===== src/rtl/spi_reg_bank_if.sv =====
// SPI pin bundle between an off-chip controller and the spi_reg_bank target.
interface spi_reg_bank_if;
  logic sclk;
  logic copi;
  logic ncs;
  logic cipo;

  modport master (output sclk, output copi, output ncs, input cipo);
  modport slave  (input sclk, input copi, input ncs, output cipo);
endinterface


===== src/rtl/spi_reg_bank.sv =====
// SPI mode-0 target that decodes 16-bit write frames into the five PWM control registers.
// Define SPI_READBACK_EN to return register data on cipo during read frames.
module spi_reg_bank #(
  parameter int unsigned SYNC_STAGES = 2,
  parameter int unsigned MAX_ADDR    = 4
) (
  input  logic           clk,
  input  logic           rst,
  spi_reg_bank_if.slave  spi,
  output logic [7:0]     en_reg_out_7_0,
  output logic [7:0]     en_reg_out_15_8,
  output logic [7:0]     en_reg_pwm_7_0,
  output logic [7:0]     en_reg_pwm_15_8,
  output logic [7:0]     pwm_duty_cycle,
  output logic           wr_strobe,
  output logic           err_frame
);
  localparam int unsigned NUM_REGS   = 5;
  localparam int unsigned FRAME_BITS = 16;
  localparam int unsigned CNT_W      = 5;
  localparam int unsigned SETTLE_W   = $clog2(SYNC_STAGES + 1);
  localparam logic [CNT_W-1:0] CNT_FULL = CNT_W'(FRAME_BITS);
  localparam logic [CNT_W-1:0] CNT_SAT  = CNT_W'(FRAME_BITS + 1);

  typedef enum logic [1:0] {IDLE, SHIFT, COMMIT} state_t;

  state_t                r_state;
  logic [SYNC_STAGES-1:0] r_sclk_sync, r_copi_sync, r_ncs_sync;
  logic                  r_sclk_d, r_ncs_d;
  logic [SETTLE_W-1:0]   r_settle;
  logic                  r_armed;
  logic [FRAME_BITS-1:0] r_shift;
  logic [CNT_W-1:0]      r_cnt;
  logic [7:0]            r_regs [NUM_REGS];

  logic       w_sclk_s, w_copi_s, w_ncs_s;
  logic       w_sclk_rise, w_ncs_fall, w_ncs_rise, w_wr_ok;
  logic [6:0] w_addr;

  assign w_sclk_s    = r_sclk_sync[SYNC_STAGES-1];
  assign w_copi_s    = r_copi_sync[SYNC_STAGES-1];
  assign w_ncs_s     = r_ncs_sync[SYNC_STAGES-1];
  assign w_sclk_rise = w_sclk_s & ~r_sclk_d;
  assign w_ncs_fall  = ~w_ncs_s & r_ncs_d;
  assign w_ncs_rise  = w_ncs_s & ~r_ncs_d;
  assign w_addr      = r_shift[14:8];
  assign w_wr_ok     = (r_cnt == CNT_FULL) && r_shift[15] &&
                       (w_addr <= 7'(MAX_ADDR)) && (w_addr < 7'(NUM_REGS));

`ifdef SPI_READBACK_EN
  logic       r_rd_active;
  logic [7:0] r_rd_data;
  logic [3:0] r_rd_cnt;
  logic       r_cipo;
  logic       w_sclk_fall;
  logic [6:0] w_rd_addr;
  logic [7:0] w_rd_sel;

  // Address is complete on the 8th rising edge: six bits already shifted plus the live copi bit.
  assign w_sclk_fall = ~w_sclk_s & r_sclk_d;
  assign w_rd_addr   = {r_shift[5:0], w_copi_s};
  assign w_rd_sel    = ((w_rd_addr <= 7'(MAX_ADDR)) && (w_rd_addr < 7'(NUM_REGS))) ?
                       r_regs[w_rd_addr[2:0]] : 8'h00;
  assign spi.cipo    = r_cipo;
`else
  assign spi.cipo    = 1'b0;
`endif

  always_ff @(posedge clk) begin
    if (rst) begin
      r_sclk_sync <= '0;
      r_copi_sync <= '0;
      r_ncs_sync  <= '1;
      r_sclk_d    <= 1'b0;
      r_ncs_d     <= 1'b1;
      r_settle    <= SETTLE_W'(SYNC_STAGES);
      r_armed     <= 1'b0;
      r_state     <= IDLE;
      r_shift     <= '0;
      r_cnt       <= '0;
      wr_strobe   <= 1'b0;
      err_frame   <= 1'b0;
      for (int unsigned i = 0; i < NUM_REGS; i++) r_regs[i] <= 8'h00;
`ifdef SPI_READBACK_EN
      r_rd_active <= 1'b0;
      r_rd_data   <= '0;
      r_rd_cnt    <= '0;
      r_cipo      <= 1'b0;
`endif
    end else begin
      r_sclk_sync <= {r_sclk_sync[SYNC_STAGES-2:0], spi.sclk};
      r_copi_sync <= {r_copi_sync[SYNC_STAGES-2:0], spi.copi};
      r_ncs_sync  <= {r_ncs_sync[SYNC_STAGES-2:0], spi.ncs};
      r_sclk_d    <= w_sclk_s;
      r_ncs_d     <= w_ncs_s;
      wr_strobe   <= 1'b0;
      err_frame   <= 1'b0;

      // The reset-loaded ncs=1 must flush out before a falling edge can count as a real one.
      if (r_settle != '0) r_settle <= r_settle - 1'b1;
      if ((r_settle == '0) && w_ncs_s) r_armed <= 1'b1;

      case (r_state)
        IDLE: begin
          if (w_ncs_fall && r_armed) begin
            r_state <= SHIFT;
            r_shift <= '0;
            r_cnt   <= '0;
`ifdef SPI_READBACK_EN
            r_rd_active <= 1'b0;
            r_rd_cnt    <= '0;
            r_cipo      <= 1'b0;
`endif
          end
        end
        SHIFT: begin
          if (w_ncs_rise) begin
            r_state <= COMMIT;
`ifdef SPI_READBACK_EN
            r_rd_active <= 1'b0;
            r_cipo      <= 1'b0;
`endif
          end else if (w_sclk_rise) begin
            r_shift <= {r_shift[FRAME_BITS-2:0], w_copi_s};
            if (r_cnt != CNT_SAT) r_cnt <= r_cnt + 1'b1;
`ifdef SPI_READBACK_EN
            if (r_cnt == CNT_W'(7)) begin
              r_rd_active <= ~r_shift[6];
              r_rd_data   <= w_rd_sel;
              r_rd_cnt    <= '0;
            end
`endif
          end
`ifdef SPI_READBACK_EN
          else if (w_sclk_fall && r_rd_active) begin
            if (r_rd_cnt < 4'd8) begin
              r_cipo    <= r_rd_data[7];
              r_rd_data <= {r_rd_data[6:0], 1'b0};
              r_rd_cnt  <= r_rd_cnt + 1'b1;
            end else begin
              r_cipo <= 1'b0;
            end
          end
`endif
        end
        COMMIT: begin
          r_state <= IDLE;
          if (w_wr_ok) begin
            r_regs[w_addr[2:0]] <= r_shift[7:0];
            wr_strobe           <= 1'b1;
          end else if (r_cnt != CNT_FULL) begin
            err_frame <= 1'b1;
          end
        end
        default: r_state <= IDLE;
      endcase
    end
  end

  assign en_reg_out_7_0  = r_regs[0];
  assign en_reg_out_15_8 = r_regs[1];
  assign en_reg_pwm_7_0  = r_regs[2];
  assign en_reg_pwm_15_8 = r_regs[3];
  assign pwm_duty_cycle  = r_regs[4];
endmodule


===== src/flat_wrapper.sv =====
// flat-port wrapper written by rule: the top's interface ports become plain ports
module spi_reg_bank_flat 
#(
  parameter int unsigned SYNC_STAGES = 2,
  parameter int unsigned MAX_ADDR    = 4
)
  (clk, rst, en_reg_out_7_0, en_reg_out_15_8, en_reg_pwm_7_0, en_reg_pwm_15_8, pwm_duty_cycle, wr_strobe, err_frame, spi_sclk, spi_copi, spi_ncs, spi_cipo);
  spi_reg_bank_if spi_i ();
  input  logic clk;
  input  logic rst;
  output logic [7:0] en_reg_out_7_0;
  output logic [7:0] en_reg_out_15_8;
  output logic [7:0] en_reg_pwm_7_0;
  output logic [7:0] en_reg_pwm_15_8;
  output logic [7:0] pwm_duty_cycle;
  output logic wr_strobe;
  output logic err_frame;
  input wire logic [$bits(spi_i.sclk)-1:0] spi_sclk;
  input wire logic [$bits(spi_i.copi)-1:0] spi_copi;
  input wire logic [$bits(spi_i.ncs)-1:0] spi_ncs;
  output wire logic [$bits(spi_i.cipo)-1:0] spi_cipo;
  assign spi_i.sclk = spi_sclk;
  assign spi_i.copi = spi_copi;
  assign spi_i.ncs = spi_ncs;
  assign spi_cipo = spi_i.cipo;
  spi_reg_bank #(.SYNC_STAGES(SYNC_STAGES), .MAX_ADDR(MAX_ADDR)) u_core (.clk(clk), .rst(rst), .spi(spi_i), .en_reg_out_7_0(en_reg_out_7_0), .en_reg_out_15_8(en_reg_out_15_8), .en_reg_pwm_7_0(en_reg_pwm_7_0), .en_reg_pwm_15_8(en_reg_pwm_15_8), .pwm_duty_cycle(pwm_duty_cycle), .wr_strobe(wr_strobe), .err_frame(err_frame));
endmodule

===== config.mk =====
export PLATFORM = ihp-sg13g2
export DESIGN_NAME = spi_reg_bank_flat
export DESIGN_NICKNAME = d
export VERILOG_FILES = /design/src/rtl/spi_reg_bank_if.sv /design/src/rtl/spi_reg_bank.sv /design/src/flat_wrapper.sv
export SDC_FILE = /design/constraint.sdc
export NUM_CORES = 1
export LEC_CHECK = 0
export ABC_CLOCK_PERIOD_IN_PS = 2450
export BUFFER_PORTS_ARGS = -buffer_cell sg13g2_buf_2
export CORE_UTILIZATION = 30
export CTS_CLUSTER_DIAMETER = 100
export CTS_CLUSTER_SIZE = 8
export DETAILED_ROUTE_END_ITERATION = 6
export SLEW_MARGIN = 25
export SYNTH_ARGS = -nofsm -noshare
export SYNTH_HDL_FRONTEND = slang
export SYNTH_SLANG_ARGS = --single-unit

===== constraint.sdc =====
create_clock -name clk -period 2.45 [get_ports clk]
set_clock_uncertainty 0.15 [all_clocks]
set_input_delay 0.3675 -clock clk [delete_from_list [all_inputs] [get_ports clk]]
set_output_delay 0.3675 -clock clk [all_outputs]
set_load 0.01 [all_outputs]

### Word-level counts from Yosys, hierarchy flattened

Memories as Yosys holds them, arrays and structs flattened.
Index checks and enable logic that the tools add are counted.

| word-level totals | value |
|---|---|
| output and inout port bits | 43 |
| word-level logic and storage cells | 70 |
| flip-flop bits (word level) | 36 |
| RAM bits | 40 |
| memories kept | 1 |
| input port bits | 5 |

Memories:

| name | depth | width | rd ports | clocked after memory_dff | wr ports | line | text |
|---|---|---|---|---|---|---|---|
| u_core.r_regs | 5 | 8 | 5 | 0 | 5 | spi_reg_bank.sv:34 | `logic [7:0] r_regs [NUM_REGS];` |

| cells by class | value |
|---|---|
| reductions and logical operators | 14 |
| bitwise logic cells | 7 |
| equality and inequality tests | 10 |
| $add $sub $neg | 2 |
| magnitude comparators | 2 |
| multiplexer cells | 22 |

Operators by type and width:

| operator | count |
|---|---|
| 16-bit two-way mux | 3 |
| 16-bit case mux with 2 select lines | 1 |
| 5-bit two-way mux | 4 |
| 5-bit != test, second input constant | 2 |
| 5-bit case mux with 2 select lines | 1 |
| 1-bit two-way mux | 8 |
| 8-bit two-way mux | 1 |
| 2-bit by 1-bit != test with 1-bit output, second input constant | 4 |
| 8-bit OR reduction | 1 |
| 7-bit by 3-bit <= comparator with 1-bit output, second input constant | 1 |
| 7-bit by 3-bit < comparator with 1-bit output, second input constant | 1 |
| 5-bit by 1-bit adder with 5-bit output, second input constant | 1 |
| 5-bit equality test, second input constant | 1 |
| 1-bit logical AND | 5 |
| 5-bit AND reduction | 1 |
| 2-bit zero test | 2 |
| 2-bit two-way mux | 2 |
| 1-bit inverter | 4 |
| 2-bit case mux with 2 select lines | 1 |
| 4-bit AND reduction | 1 |
| 2-bit nonzero test | 2 |
| 1-bit AND | 3 |
| 3-bit two-way mux | 1 |
| 3-bit OR reduction | 1 |
| 5 further kinds | 5 |

### Logic depth before layout (Yosys ltp)

Gate-level depths: netlist of run 1.

| depth | value |
|---|---|
| depth in word-level cells | 10 |
| gate-level depth with buffers | 7 |
| mapped depth without buffers | 4 |

### Worst setup path before layout of run 1

OpenSTA, ideal clock, no wires.

| timing | value |
|---|---|
| kind | in2reg |
| from | in rst |
| to | mem u_core.r_regs[1][0] |
| data arrival time | 1.078 ns |
| stages on the path | 6 |
| required time | 2.182 ns |
| path slack | 1.104 ns |
| setup time | 0.118 ns |
| path through | buf_2 nand2b_1 nor4_2 nand4_1 buf_4 mux2_1 |

RTL lines:

| item | line | text |
|---|---|---|
| from (decl) | flat_wrapper.sv:10 | `input logic rst;` |
| to (decl) | spi_reg_bank.sv:34 |  |

==> run metrics, run 1 <==
Final ANT Viol Nets=0; largest net degree at the start of global routing=17; design area=8140 um2; final std cells w/o fill=about 460; CP delay by family, top=simple AND/OR/NAND/NOR gates; flops & latches, synth=76; global route total overflow=0; WL Metal2=approximately 6000 um; synthesized instance count=around 310; global-route wire length before repair=between 15000 and 20000 um; Clock Power Share=0.444; Setup Fix Bufs, Post-CTS=0; Vias/cell=around 5.3; # hold bufs at CTS=0; power density cells=about 380 nW/um2; crit path max fanout=8; CP peak stage delay=between 0.4 and 0.5 ns; DR pass1 iterations=4; Die ar.=around 33000 um2; layout cell share with drive strength beyond 1=0.148; insertion delay to the later sink of the worst-skew pair=0.29 ns; Iteration-0 DRC Markers=120; Total GRT Usage=0.0460; WL/cell=approximately 24 um; Fmax=roughly 630 MHz; # Taps=0; final setup fails=0; Seq/Total Area, Yosys=0.569; Critical Path, Cell by Cell=buf_1 -> nand2b_2 -> nor4_2 -> nand3_1 -> mux2_1; post-synthesis cell type count=33; synth top area cells=dfrbpq_1 57%, mux2_1 15%, nor2b_1 8.0%; area grow syn2layout=24.3%; largest family of logic cells by synthesized area=simple AND/OR/NAND/NOR gates; Port Buffers=between 40 and 50; CTS buffer count=17; RSZ-0062 raised after global routing=no; outcome=finished with violations; Ys Warns=1; CP endpoint kind=flip-flop; Nets=approximately 460; power share of the sequential group=0.540; Fin. Hold Viols=0; leak pwr=between 800 and 900 nW; Compound-Gate Fraction of Synth Area=0.0297; Worst Path Arrival=~1.6 ns; root buf cell=buf_8; Clock Pin Slew Worst Setup and Hold Paths=0.03 ns; Tightest Pin Transition=roughly 0.43 ns; HP Class=input port to flip-flop; Required @ worst endpoint=approximately 2.5 ns; ANT cells=0; most common cell in the netlist=dfrbpq_1; Mapped Area=around 6500 um2; critical path's slowest cell=nand3_1; Simple-Gate Fraction of Synth Area=0.198; CTS H-tree depth=4; cell-internal power=between 2 and 3 mW; maximum VDD drop=~5.7 mV; Net Sw Frac=0.142; die height=roughly 180 um; chip width=~180 um; vias in the first global route=between 2k and 3k; drt drc=0; post-CTS resize count=0; Synth top cells by count=76 x dfrbpq_1, 58 x nor2b_1, 54 x mux2_1; Starting Density=0.309; Slew HR=0.829; area post-placement=7360 um2; XOR/XNOR Fraction of Synth Area=0; CTS tree=built; placed cells=around 440; fin. max-slew vios=0; crit share post-route=0.652; clk buf depth=2; Metal3 wire len=4860 um; routed wl Metal4=82 um; Worst Path Buf+Inv=1; post-route minimum period=1.60 ns; initial antenna violation count=0; area leader, netlist=dfrbpq_1; final setup TNS=0 ns; routed wire length=between 10000 and 15000 um; GPL Wtd Cong=between 0.4 and 0.5; Vias=2432; max-cap viol count=0; ys flop type=dfrbpq_1; Fillers=approximately 1.3k; sw power=approximately 0.44 mW; post-synth top area share=0.569; core area=between 20000 and 25000 um2; Row Count=38; failing checks=fanout limit; syn_area_per_cell=about 21 um2; mux cell area share after synthesis=0.150; max-fanout violation count=1; number of I/O pins=48; Comb pwr share=0.015; Startpoint Class=flip-flop; dpl hpwl=approximately 8000 um; CTS sink cnt=between 70 and 80; Worst Path Class, Setup=flip-flop to flip-flop
[final timing paths]
check,from,end,slack [ns],cells after the start
worst max-delay path,u_core.r_state[0]$_SDFFE_PP0P_,u_core.r_regs[0][6]$_SDFFCE_PN0P_,0.85,5
worst min-delay path,spi_sclk,u_core.r_sclk_sync[0]$_SDFF_PP0_,0.08,2
worst max register to register,u_core.r_state[0]$_SDFFE_PP0P_,u_core.r_regs[0][6]$_SDFFCE_PN0P_,0.85,5
worst min register to register,u_core.r_copi_sync[0]$_SDFF_PP0_,u_core.r_copi_sync[1]$_SDFF_PP0_,0.11,1
[power groups by stage]
stage / Combinational (mW) / Sequential [mW] / Clock (mW)
floorplan: 0.0403 / 1.70 / 0
global placement: 0.0456 / 1.70 / 0
detailed placement: 0.0464 / 1.70 / 0
CTS: 0.0466 / 1.69 / 1.42
global route: 0.0550 / 1.69 / 1.46
finish: 0.0483 / 1.69 / 1.39
[cell usage in the layout, fill, tap and decap left out, types with 3 or more instances in the layout]
master    instances
nand3b_1          5
nor2b_1          58
nor2_1           11
nand2_1           7
dfrbpq_1         76
a21oi_1           5
mux2_1           54
buf_2            46
nor4_1            3
nor3_1            7
o21ai_1           9
tiehi            76
nand3_1           4
nand2b_1          8
buf_16           16
or2_1             7
inv_1             8
buf_1            24
nand4_1           5
and2_1           15
[per-stage QoR]
stage | hold WS, ns | power [mW] | util | worst slack, ns
after global routing | 0.0556 | 3.20 | 0.384 | 0.730
final | 0.0758 | 3.12 | 0.384 | 0.853
after global placement | 0.0990 | 1.75 | 0.348 | 0.720
after CTS | 0.0621 | 3.15 | 0.384 | 0.828
after detailed placement | 0.102 | 1.75 | 0.348 | 0.653
after floorplan | 0.0964 | 1.74 | - | 1.10
[routing by layer]
metal / global-route usage / share of wire / up-vias
Metal1: - / - / 1330
Metal2: 0.113 / 0.55 / 1083
Metal3: 0.0754 / 0.44 / 19
Metal4: 0 / 0.0075 / 0
Metal5: 0 / 0 / -
[sequential cells by signal, indices dropped and copies added (netlist names), 2 cells and up]
| signal | flops |
|---|---|
| u_core.r_sclk_sync | 2 |
| u_core.r_copi_sync | 2 |
| u_core.r_state | 2 |
| u_core.r_shift | 16 |
| u_core.r_cnt | 5 |
| u_core.r_regs | 40 |
| u_core.r_settle | 2 |
| u_core.r_ncs_sync | 2 |
[area by class of cell]
cell class                      count  area, um2  area share
Clock buffer                       17        749      0.0921
Clock inverter                      4       21.8     0.00268
Inverter                            4       21.8     0.00268
Multi-Input combinational cell    210       2470       0.304
Sequential cell                    76       3720       0.458
Tie cell                           77        559      0.0687
Timing Repair Buffer               70        591      0.0727
[cell families after synthesis]
| kind of cell | after synthesis |
|---|---|
| other cells | 2 |
| buf+inv | 26 |
| mux | 54 |
| simple gates | 137 |
| compound gates | 19 |
| flops | 76 |
Power figures use the tool's default switching activity.
==> run 2, diff against run 1 <==
ABC_AREA = 1   (was not set)
ABC_CLOCK_PERIOD_IN_PS = 1500   (was 2450)
clock period = 1.5 ns   (was 2.45 ns; I/O delays follow)
==> run 2 against run 1 <==
The run still ends with fanout limit unresolved. Sequential power increased by 64%. Synthesized cell count rose by 15%. Global-route usage rose by 0.52 points. Register-to-register slack worse by 0.71 ns. Worst setup slack worse by 0.71 ns. Critical path depth is 3 higher. Via count is 12% higher. Synthesized area fell by 6.5%. Wire length grew 3.1%.
==> run metrics, run 2 <==
HP Start=rst; area leader, netlist=dfrbpq_1; largest net degree at the start of global routing=17 (unchanged); leak pwr=788 nW (-8.6%); Fin. Hold Viols=0 (unchanged); HP Class=input port to flip-flop; ANT cells=0 (unchanged); CTS buffer count=17 (unchanged); synth top area cells=dfrbpq_1 61%, nand3_1 10%, nand2_1 7.9%; Starting Density=0.307 (-0.00215); WL/cell=21.6 um (-9.7%); drt drc=0 (unchanged); Mapped Area=6120 um2 (-6.5%); ys flop type=dfrbpq_1; power density cells=644 nW/um2 (+68%); die height=178 um (-2.7%); Nets=526 (+14%); post-synthesis cell type count=24 (-27%); syn_area_per_cell=17.0 um2 (-18%); chip width=178 um (-2.7%); Fmax=736 MHz (+18%); vias in the first global route=2842 (+12%); crit share post-route=0.905 (+0.253); CP endpoint kind=flip-flop; post-route minimum period=1.36 ns (-0.239 ns); Worst R2R Path Depth=8 (+3); r2r startpoint=u_core.r_shift[8]$_SDFFE_PP0P_; top flop regs=u_core.r_regs (40), u_core.r_shift (16), u_core.r_cnt (5); crit path max fanout=6 (-2); flops & latches, synth=76 (unchanged); root buf cell=buf_8; Biggest register=u_core.r_regs; Critical path origin=u_core.r_shift[8]$_SDFFE_PP0P_; capturing point of the worst reg2reg path=u_core.r_regs[4][1]$_SDFFCE_PN0P_; Required @ worst endpoint=1.53 ns (-0.94 ns); max-fanout violation count=1 (unchanged); Slew HR=0.908 (+0.0794); Startpoint Class=flip-flop; global-route wire length before repair=18100 um (+4.9%); most common cell in the netlist=dfrbpq_1; Vias/cell=5.21 (-1.8%); Seq/Total Area, Yosys=0.608 (+0.0393); Port Buffers=46 (unchanged); initial antenna violation count=0 (unchanged); CTS tree=built; Synth top cells by count=76 x dfrbpq_1, 68 x nand3_1, 67 x nand2_1; synthesized instance count=360 (+15%); insertion delay to the later sink of the worst-skew pair=0.30 ns (about the same); Die ar.=31600 um2 (-5.2%); # Taps=0 (unchanged); core area=19900 um2 (-5.8%); max-cap viol count=0 (unchanged); failing checks=fanout limit; Row Count=37 (-2.6%); maximum VDD drop=12.1 mV (+110%); WHS Path Cells=4 (+2); commonest non-fill, non-tap cells in the layout=76 x dfrbpq_1, 76 x tiehi, 68 x nand3_1; pre-CTS setup slack=0.0869 ns (-0.566 ns); number of I/O pins=48 (unchanged); Iteration-0 DRC Markers=98 (-18%); Worst Path Arrival=1.39 ns (-0.23 ns); worst setup margin=0.142 ns (-0.711 ns); hold endpoint=u_core.err_frame$_SDFF_PP0_; Fillers=1235 (-5.7%); Worst Path Class, Setup=flip-flop to flip-flop; global route total overflow=0 (unchanged); fin util=0.401 (+0.0171); routed wire length=11300 um (+3.1%); CTS sink cnt=76 (unchanged); final setup fails=0 (unchanged); Final ANT Viol Nets=0 (unchanged); CTS H-tree depth=4 (unchanged); area grow syn2layout=30.8%; Worst R2R Setup Slack=0.14 ns (-0.71 ns); GPL Wtd Cong=0.453 (about the same); Vias=2726 (+12%); layout cell share with drive strength beyond 1=0.166 (+0.0179); post-synth top area share=0.608 (+0.0393); dpl hpwl=8300 um (+2.2%); Tightest Pin Transition=0.231 ns (-0.199 ns); Ys Warns=1 (unchanged); DR pass1 iterations=4 (unchanged); max reg flops=40 (unchanged); Total GRT Usage=0.0513 (+0.00523); clk buf depth=2 (unchanged); outcome=finished with violations; fin. max-slew vios=0 (unchanged); Clock Pin Slew Worst Setup and Hold Paths=0.03 ns (about the same)
## run 2: cell count changes in the layout (fill, tap and decap cells not counted), sizes merged, moves of 18 or more
cell   previous run  this run
a21oi             6        26
inv               8        26
mux2             54         0
nand2             7        69
nand3             4        68
nor2             11        30
nor2b            58         7
## run 2: timing repair
action                     in CTS  in global routing
hold buffers                    3                  0
gates resized for setup         0                  6
setup endpoints to repair       0                 42
setup buffers                   0                  7
hold endpoints to repair        3                  0
## run 2: kinds of logic (layout without fill, tap and decap cells)
logic type / count (synthesis) / in the layout / synth area share
flops: 76 / 76 / 0.608
xor+xnor: 1 / 1 / 0.00237
other cells: 2 / 77 / 0.00237
simple gates: 194 / 194 / 0.269
buf+inv: 42 / 130 / 0.0519
compound gates: 45 / 45 / 0.0667
## run 2: where the power goes
group          internal [mW]  switching [mW]
Combinational         0.0308          0.0708
Clock                   1.60           0.666
Sequential              2.77          0.0166
## run 2: stage by stage
| step | area (um2) | hold slack [ns] | power, mW | TNS, ns | cells |
|---|---|---|---|---|---|
| after floorplan | 6670 | 0.0855 | 2.87 | 0 | 435 |
| after global placement | 7120 | 0.0953 | 2.90 | 0 | 492 |
| after detailed placement | 7120 | 0.0977 | 2.90 | 0 | 492 |
| after CTS | 7940 | 0.0223 | 5.19 | 0 | 516 |
| after global routing | 8010 | 0.0381 | 5.30 | -0.0290 | 523 |
| final | 8010 | 0.0249 | 5.15 | 0 | 523 |
## run 2: final cells by class
type                       count  area (um2)  share of cell area
sequential                    76        3720               0.465
multi-input combinational    240        2070               0.259
timing repair buffer          87         758              0.0947
clock buffer                  17         749              0.0936
tie                           77         559              0.0698
inverter                      22         123              0.0154
clock inverter                 4        21.8             0.00272
## run 2: worst max-delay path, cell delays in order, from the launching register on
cell and delay [ns]:
dfrbpq_1 0.23, inv_2 0.07, a21oi_1 0.12, nor2b_2 0.13, nand2_2 0.12, nor2_2 0.15, buf_1 0.13, nand2_1 0.07
nand2_1 0.05
## run 2: routing by layer
| metal | global-route usage | routed length, um | vias up |
|---|---|---|---|
| Metal3 | 0.0796 | 4730 | 29 |
| Metal2 | 0.131 | 6400 | 1188 |
| Metal1 | - | - | 1509 |
| Metal4 | 0 | 163 | 0 |
| Metal5 | 0 | 0 | - |
## run 2: worst max path at each step
stage | end | slack [ns] | cells after the start
floorplan | u_core.r_regs[2][6]$_SDFFCE_PN0P_ | 0.26 | 9
global placement | u_core.r_regs[0][7]$_SDFFCE_PN0P_ | 0.13 | 9
detailed placement | u_core.r_regs[3][0]$_SDFFCE_PN0P_ | 0.09 | 9
CTS | u_core.r_regs[3][0]$_SDFFCE_PN0P_ | 0.09 | 8
global route | u_core.r_regs[3][2]$_SDFFCE_PN0P_ | -0.01 | 8
finish | u_core.r_regs[4][1]$_SDFFCE_PN0P_ | 0.14 | 8
